File: config.mk
export PLATFORM = ihp-sg13g2
export DESIGN_NAME = byte_stream_feeder
export DESIGN_NICKNAME = d
export VERILOG_FILES = /design/src/rtl/feeder_pkg.sv /design/src/rtl/sync_byte_fifo.sv /design/src/rtl/byte_stream_feeder.sv
export SDC_FILE = /design/constraint.sdc
export NUM_CORES = 1
export LEC_CHECK = 0
export BUFFER_PORTS_ARGS = -buffer_cell sg13g2_buf_4
export CAP_MARGIN = 20
export CORE_UTILIZATION = 35
export CTS_CLUSTER_DIAMETER = 200
export CTS_CLUSTER_SIZE = 6
export DETAILED_ROUTE_END_ITERATION = 7
export RECOVER_POWER = 100
export SYNTH_ARGS = -nofsm -noshare
export SYNTH_HDL_FRONTEND = slang
export SYNTH_SLANG_ARGS = --single-unit
export TNS_END_PERCENT = 1
File: constraint.sdc
create_clock -name clk -period 1.5 [get_ports clk]
set_input_delay 0.15 -clock clk [delete_from_list [all_inputs] [get_ports clk]]
set_output_delay 0.15 -clock clk [all_outputs]
set_load 0.03 [all_outputs]
File: src/rtl/feeder_pkg.sv
// Types and widths shared by the byte stream feeder, its FIFO and the downstream ring buffer.
// RING_SLOTS and SLOT_W must stay in step with the ring buffer's addr_ptr.
package feeder_pkg;

   localparam int unsigned RING_SLOTS = 16;
   localparam int unsigned SLOT_W     = 4;
   localparam int unsigned DATA_W     = 8;
   localparam int unsigned LEVEL_W    = 5;
   localparam int unsigned CNT_W      = 8;

   typedef enum logic [1:0] {
      IDLE   = 2'd0,
      PRIME  = 2'd1,
      STREAM = 2'd2
   } feeder_state_t;

   // Increment that sticks at all-ones instead of wrapping.
   function automatic logic [CNT_W-1:0] sat_inc(input logic [CNT_W-1:0] v);
      return (v == '1) ? v : v + CNT_W'(1);
   endfunction

endpackage

File: src/rtl/sync_byte_fifo.sv
// Single-clock byte FIFO with a combinational head and an explicit occupancy counter.
// Pointers wrap modulo DEPTH (a power of two); level is kept separately from the pointers.
module sync_byte_fifo
   import feeder_pkg::*;
#(
   parameter int unsigned DEPTH = 8
)
(
   input  logic               clk,
   input  logic               rst_n,
   input  logic               push,
   input  logic               pop,
   input  logic [DATA_W-1:0]  wdata,
   output logic [DATA_W-1:0]  rdata,
   output logic [LEVEL_W-1:0] level,
   output logic               full,
   output logic               empty
);

   localparam int unsigned AW = (DEPTH > 1) ? $clog2(DEPTH) : 1;

   logic [DATA_W-1:0]  r_mem [DEPTH];
   logic [AW-1:0]      r_wptr;
   logic [AW-1:0]      r_rptr;
   logic [LEVEL_W-1:0] r_level;
   logic               w_push;
   logic               w_pop;

   assign full  = (r_level == LEVEL_W'(DEPTH));
   assign empty = (r_level == '0);
   assign level = r_level;
   assign rdata = r_mem[r_rptr];

   // Guard against misuse so the counter can never leave 0..DEPTH.
   assign w_push = push && !full;
   assign w_pop  = pop && !empty;

   // Storage is not reset: contents are meaningless once pointers and level clear.
   always_ff @(posedge clk) begin
      if (w_push) begin
         r_mem[r_wptr] <= wdata;
      end
   end

   always_ff @(posedge clk or negedge rst_n) begin
      if (!rst_n) begin
         r_wptr  <= '0;
         r_rptr  <= '0;
         r_level <= '0;
      end else begin
         if (w_push) begin
            r_wptr <= r_wptr + AW'(1);
         end
         if (w_pop) begin
            r_rptr <= r_rptr + AW'(1);
         end
         case ({w_push, w_pop})
            2'b10:   r_level <= r_level + LEVEL_W'(1);
            2'b01:   r_level <= r_level - LEVEL_W'(1);
            default: r_level <= r_level;
         endcase
      end
   end

endmodule

File: src/rtl/byte_stream_feeder.sv
// Turns a bursty valid/ready byte stream into one byte per enabled clock for the ring buffer,
// priming a FIFO before streaming and substituting FILL_BYTE on underrun.
module byte_stream_feeder
   import feeder_pkg::*;
#(
   parameter int unsigned      DEPTH     = 8,
   parameter int unsigned      PRIME_LVL = 4,
   parameter logic [DATA_W-1:0] FILL_BYTE = 8'h00
)
(
   input  logic               clk,
   input  logic               rst_n,
   input  logic               en,
   input  logic [DATA_W-1:0]  in_data,
   input  logic               in_valid,
   output logic               in_ready,
   output logic [DATA_W-1:0]  data_out,
   output logic               data_valid,
   output logic [SLOT_W-1:0]  slot_idx,
   output logic [LEVEL_W-1:0] level,
   output logic [CNT_W-1:0]   underrun_cnt
);

   feeder_state_t      r_state;
   logic [DATA_W-1:0]  r_data_out;
   logic               r_data_valid;
   logic [SLOT_W-1:0]  r_slot_idx;
   logic [SLOT_W-1:0]  r_slot_ptr;
   logic [CNT_W-1:0]   r_underrun;

   logic               w_push;
   logic               w_pop;
   logic [DATA_W-1:0]  w_head;
   logic [LEVEL_W-1:0] w_level;
   logic               w_full;
   logic               w_empty;
   logic               w_primed;

   sync_byte_fifo #(
      .DEPTH (DEPTH)
   ) u_fifo (
      .clk   (clk),
      .rst_n (rst_n),
      .push  (w_push),
      .pop   (w_pop),
      .wdata (in_data),
      .rdata (w_head),
      .level (w_level),
      .full  (w_full),
      .empty (w_empty)
   );

   // Ready depends on occupancy only, so a full FIFO stalls even when a pop is due.
   assign in_ready = !w_full;
   assign w_push   = in_valid && !w_full;
   assign w_pop    = (r_state == STREAM) && en && !w_empty;
   assign w_primed = (w_level >= LEVEL_W'(PRIME_LVL));

   // r_slot_ptr is the next ring slot; slot_idx is the slot of the byte now on data_out.
   always_ff @(posedge clk or negedge rst_n) begin
      if (!rst_n) begin
         r_state      <= IDLE;
         r_data_out   <= FILL_BYTE;
         r_data_valid <= 1'b0;
         r_slot_idx   <= '0;
         r_slot_ptr   <= '0;
         r_underrun   <= '0;
      end else begin
         r_data_out   <= FILL_BYTE;
         r_data_valid <= 1'b0;
         case (r_state)
            IDLE: begin
               if (en) begin
                  r_state <= PRIME;
               end
            end
            PRIME: begin
               if (!en) begin
                  r_state <= IDLE;
               end else if (w_primed) begin
                  r_state <= STREAM;
               end
            end
            STREAM: begin
               if (!en) begin
                  r_state <= IDLE;
               end else begin
                  r_slot_idx <= r_slot_ptr;
                  r_slot_ptr <= r_slot_ptr + SLOT_W'(1);
                  if (!w_empty) begin
                     r_data_out   <= w_head;
                     r_data_valid <= 1'b1;
                  end else begin
                     r_underrun <= sat_inc(r_underrun);
                  end
               end
            end
            default: begin
               r_state <= IDLE;
            end
         endcase
      end
   end

   assign data_out     = r_data_out;
   assign data_valid   = r_data_valid;
   assign slot_idx     = r_slot_idx;
   assign level        = w_level;
   assign underrun_cnt = r_underrun;

endmodule

---- After elaboration in Yosys (flattened, before gate mapping) ----
Memory sizes are Yosys's and may differ from the RTL's.
Cells that the tools add are included.
storage, ports and cells
  word-level logic and storage cells ...... 54
  memories ................................ 1
  output and inout bits ................... 27
  memory bits (writable) .................. 64
  register bits ........................... 38
  input port bits ......................... 12
operators by class
  eq/ne operators ......................... 9
  magnitude comparators ................... 1
  bitwise gates (word level) .............. 1
  $add $sub $neg .......................... 6
  reductions and logical operators ........ 13
  muxes and demuxes ....................... 14
memory list
  name          depth  width  read ports  clocked after memory_dff  write ports  RTL line              RTL
  u_fifo.r_mem  8      8      1           0                         1            sync_byte_fifo.sv:22  logic [DATA_W-1:0] r_mem [DEPTH];
operator list
  kind                                                                                  number
  8-bit two-way mux                                                                     3
  5-bit one-hot mux with 2 select lines                                                 1
  8-bit by 1-bit adder with 8-bit output (second input constant)                        1
  8-bit equality test (second input constant)                                           1
  2-bit two-way mux                                                                     4
  3-bit by 1-bit adder with 3-bit output (second input constant)                        2
  2-bit one-hot mux with 3 select lines                                                 1
  5-bit by 1-bit adder with 5-bit output (second input constant)                        1
  5-bit by 4-bit equality test with 1-bit output (second input constant)                1
  5-bit by 3-bit greater-or-equal comparator with 1-bit output (second input constant)  1
  1-bit logical AND                                                                     5
  5-bit logical NOT                                                                     1
  1-bit two-way mux                                                                     5
  5-bit by 1-bit subtractor with 5-bit output (second input constant)                   1
  4-bit by 1-bit adder with 4-bit output (second input constant)                        1
  2-bit by 1-bit equality test with 1-bit output (second input constant)                2
  2-bit equality test (second input constant)                                           2
  2-bit inequality test (second input constant)                                         2
  4-bit AND reduction                                                                   1
  3-bit inequality test (second input constant)                                         1
  3-bit AND reduction                                                                   1
  1-bit logical NOT                                                                     2
  2-bit logical NOT                                                                     1
  2-bit AND reduction                                                                   1
  other kinds (2)                                                                       2

---- Longest topological paths before layout ----
  word-level depth ........................ 6
  depth in mapped cells ................... 6
  depth with buffers taken out ............ 5

---- Cells and area by module ----
From an unflattened synthesis, not the netlist that was laid out.
second synthesis, totals
  cell total of the unflattened synthesis .. 332
  area, all modules ....................... 8,436.9 µm²
by module, submodules not included
  module              area each (µm²)  seq. area each (µm²)  times used  cells an instance
  sync_byte_fifo      6,450.1          3,674.2               1           243
  byte_stream_feeder  1,986.8          1,322.7               1           89

---- Least setup slack after synthesis ----
Ideal clock, no wire load.
  path kind ............................... register to register
  start ................................... register u_fifo.r_level[0], in the netlist u_fifo.level[0]
  end ..................................... register r_underrun[3], in the netlist underrun_cnt[3]
  cell stages (with the launch flop) ...... 6
  library setup time ...................... 126 ps
  buffers on the path ..................... 1
  arrival time ............................ 1,017 ps
  path slack .............................. 356 ps
  required time ........................... 1,374 ps
  cell sequence ........................... dfrbpq_1 -> buf_16 -> or3_1 -> or3_2 -> nor4_2 -> xor2_1
between the ends
  word-level cells in the longest chain between the ends .. 2
RTL lines
  element                               RTL line                  RTL
  start, declared                       sync_byte_fifo.sv:25      logic [LEVEL_W-1:0] r_level;
  start signal, assigned                sync_byte_fifo.sv:58      2'b10: r_level <= r_level + LEVEL_W'(1);
  start signal, assigned                sync_byte_fifo.sv:59      2'b01: r_level <= r_level - LEVEL_W'(1);
  start signal, assigned                sync_byte_fifo.sv:60      default: r_level <= r_level;
  5-bit logical NOT                     sync_byte_fifo.sv:30      assign empty = (r_level == '0);
  4-bit AND reduction (no source line)  -
  end signal, assigned                  byte_stream_feeder.sv:94  r_underrun <= sat_inc(r_underrun);
  end, declared                         byte_stream_feeder.sv:29  logic [CNT_W-1:0] r_underrun;
No other way between the ends.
A chain may end at the register's enable or synchronous reset.

---- Worst setup path in the final report ----
  start ................................... input en
  end ..................................... register r_underrun[6], in the netlist underrun_cnt[6]
between the ends
  word-level cells in the longest chain between the ends .. 1
RTL lines
  element                               RTL line                  RTL
  start, declared                       byte_stream_feeder.sv:13  input logic en,
  4-bit AND reduction (no source line)  -
No other way between the ends.

==> impl_metrics.env <==
export IMPL_status="finished with violations"
export IMPL_violations="max-fanout violations"
export IMPL_cap_viol_max_count=0
export IMPL_syn_cell_area_mm2=0.008421
export IMPL_regArea_mm2=0.004997
export IMPL_netlist_instances=332
export IMPL_period_minus_slack_ns=1.417
export IMPL_h_tree_depth=4
export IMPL_post_drt_wl_per_cell_um=28.46
export IMPL_rsz0062_at_grt="no"
export IMPL_worstSetupPathType="in2reg"
export IMPL_pwr_share_comb_pct=23.1
export IMPL_place_hpwl_um=9578
export IMPL_drc_errors=0
export IMPL_synth_top_area_share_pct=59.34
export IMPL_muxShareOfSynthArea_pct=22.13
export IMPL_grt_pass1_wl_um=20920
export IMPL_fin_setup_tns_ns=0
export IMPL_yosysTopAreaCell="dfrbpq_1"
export IMPL_post_place_ws_ns=0.03515
export IMPL_die_area_mm2=0.03614
export IMPL_fill_cells=1364
export IMPL_synth_distinct_cells=36
export IMPL_ios=39
export IMPL_internal_power_w=0.008275
export IMPL_drive_above_1_share_pct=8.228
export IMPL_path_clk_slew_ns=0.03
export IMPL_cp_max_fo=8
export IMPL_fin_crit_sh_pct=94.44
export IMPL_area_growth_pct=18.77
export IMPL_wl_um=13490
export IMPL_synth_compound_area_share_pct=2.929
export IMPL_vdd_drop_max_mv=12.82
export IMPL_min_path_cells=2
export IMPL_drv_slew=0
export IMPL_sequentialPowerShare_pct=54.1
export IMPL_cts_path_max_buffers=2
export IMPL_dr_max_layer_used="Metal5"
export IMPL_fmax_mhz=705.9
export IMPL_cts_inserted_buffers=17
export IMPL_first_pass_iters=4
export IMPL_gp_routability_congestion=0.4830
export IMPL_synth_flop_cell="dfrbpq_1"
export IMPL_yosys_area_share_simple_pct=8.640
export IMPL_synth_xor_area_share_pct=2.930
export IMPL_metal3_length_um=6610
export IMPL_multiInputGateArea_mm2=0.003083
export IMPL_clock_sinks=102
export IMPL_power_total_w=0.01057
export IMPL_worst_ep_required_time_ns=1.68
export IMPL_rr_startpoint="u_fifo.level[3]"
export IMPL_gr_usage_all_layers_pct=5.187
export IMPL_hold_end="u_fifo.r_mem[1][4]"
export IMPL_power_density_mw_per_mm2=1057
export IMPL_reg2regPathDepth=5
export IMPL_post_route_util_pct=42.80
export IMPL_min_from="in_data[4]"
export IMPL_port_buffers=38
export IMPL_synth_warnings=1
export IMPL_wl_metal4_um=353
export IMPL_first_iter_violations=132
export IMPL_globalRoute_totalOverflow=0
export IMPL_worstHoldPathType="in2reg"
export IMPL_drv_fanout=1
export IMPL_max_slew_margin_pct=71.77
export IMPL_r2r_slack_ns=0.09
export IMPL_antenna_left=0
export IMPL_fin_ws_ns=0.08336
export IMPL_skew_ns=0.003202
export IMPL_cellLeakagePower_nw=900.5
export IMPL_cp_start_kind="input pin"
export IMPL_synth_yosys_seq_area_share_pct=59.34
export IMPL_worstPathArrival_ns=1.60
export IMPL_num_vias=2817
export IMPL_synth_area_leaders="dfrbpq_1, mux2_1, mux4_1"
export IMPL_setup_violations_final=0
export IMPL_hold_viol=0
export IMPL_cts_root_buf="buf_8"
export IMPL_worstSetupEndpointType="flip-flop"
export IMPL_clk_latency_ns=0.30
export IMPL_cts_tree="done"
export IMPL_core_area_mm2=0.02337
export IMPL_rows=40
export IMPL_diodes=0
export IMPL_p_sw_share_pct=21.69
export IMPL_synth_seq_cells=102
export IMPL_worstMarginPinSlew_ns=0.7078
export IMPL_antenna_found_initial=0
export IMPL_clockPowerShare_pct=22.8
export IMPL_fp_dieH_um=190.1
export IMPL_die_w_um=190.1
export IMPL_nWellTaps=0
export IMPL_synth_avg_cell_area_um2=25.36
export IMPL_via_per_inst=5.943
export IMPL_metal2Wirelength_um=6521
export IMPL_layout_nets=478
export IMPL_initial_core_util_pct=36.03
export IMPL_synth_comb_area_leader="multiplexers"
export IMPL_grt_pass1_vias=3110
export IMPL_grt_max_degree=17
export IMPL_power_switching_w=0.002292
export IMPL_r2r_end="u_fifo.r_mem[0][0]"
metrics by stage:
step	std cells	hold slack, ns	instance area [µm²]
after floorplan	395	0.2365	8878
after global placement	444	0.2682	9377
after detailed placement	444	0.2715	9377
after CTS	472	0.05762	10200
after global routing	474	0.05736	10000
final	474	0.07412	10000
critical path: stages:
cell           delay [ns]
dlygate4sd3_1        0.34
dlygate4sd2_1        0.21
nand3b_1             0.31
buf_1                0.19
nor3_2               0.13
nand3_1              0.11
mux2_1               0.15
flip-flops by register name, indices dropped and copies added, names as in the netlist:
signal,cells
r_state,2
u_fifo.r_wptr,3
u_fifo.level,5
data_out,8
slot_idx,4
underrun_cnt,8
u_fifo.r_mem,64
u_fifo.r_rptr,3
data_valid,1
r_slot_ptr,4
how the worst max path moves through the flow:
stage / start / to / depth (start not counted)
after floorplan: u_fifo.level[0] / underrun_cnt[3] / 5
after global routing: u_fifo.level[3] / u_fifo.r_mem[3][2] / 4
final: en / underrun_cnt[6] / 7
after CTS: u_fifo.level[3] / u_fifo.r_mem[1][0] / 5
after detailed placement: in_valid / u_fifo.r_mem[1][3] / 6
after global placement: in_valid / u_fifo.r_mem[1][0] / 6
cell usage in the layout, fill, tap and decap left out, types with 2 or more instances in the layout:
cell and n:
dfrbpq_1 102, mux2_1 68, tiehi 64, buf_1 54
inv_1 20, mux4_1 16, buf_16 16, nand2_1 14
xnor2_1 13, nand2b_1 12, a21oi_1 12, nand4_1 9
buf_4 9, nor2_1 8, nor3_1 6, a21o_1 5
nand3_1 5, buf_2 5, nor2b_1 4, xor2_1 4
and2_1 4, o21ai_1 3, a22oi_1 3, nor3_2 2
and4_1 2, or3_2 2
routing by layer:
metal   vias to the layer above  GRT usage [%]
Metal1                     1494              -
Metal2                     1276          11.73
Metal3                       45          9.143
Metal4                        2         0.1236
Metal5                        -              0
power groups by stage:
stage	logic (W)	clock network [W]	registers (W)
floorplan	0.00189	0	0.00575
detailed placement	0.00254	0	0.00575
global placement	0.00250	0	0.00572
finish	0.00244	0.00241	0.00571
global route	0.00266	0.00254	0.00581
CTS	0.00257	0.00245	0.00573
area by class of cell:
class                      count  area share, %
tie                           64          4.644
sequential                   102          49.96
clock inverter                10         0.5443
timing repair buffer          70          5.987
clock buffer                  17          7.493
multi-input combinational    201          30.82
inverter                      10         0.5443
synthesized netlist by cell type (2+ instances only):
cell and instances:
nand2b_1 12, and2_1 4, mux2_1 68, buf_1 2
and4_1 2, xor2_1 4, dfrbpq_1 102, nand3_1 5
a22oi_1 3, inv_1 10, xnor2_1 13, nor3_1 6
or3_2 2, buf_4 7, a21o_1 5, nor3_2 2
mux4_1 16, o21ai_1 3, buf_8 3, nor2b_1 4
nand4_1 9, nor2_1 8, buf_2 5, a21oi_1 12
nand2_1 14
kinds of logic (layout without fill, tap and decap cells):
| kind of cell | count (synthesis) | in the layout |
|---|---|---|
| flip-flops | 102 | 102 |
| multiplexers | 85 | 85 |
| AND/OR/NAND/NOR | 75 | 75 |
| buffers and inverters | 28 | 107 |
| AO/OA/AOI/OAI | 24 | 24 |
| XOR/XNOR | 17 | 17 |
| other | 1 | 64 |
repair_timing:
item	in CTS	in global routing
hold buffers	1	0
setup buffers	0	2
endpoints found under the setup margin	0	16
endpoints found under the hold margin	1	0
resized for setup	0	1
Power figures use the tool's default switching activity.
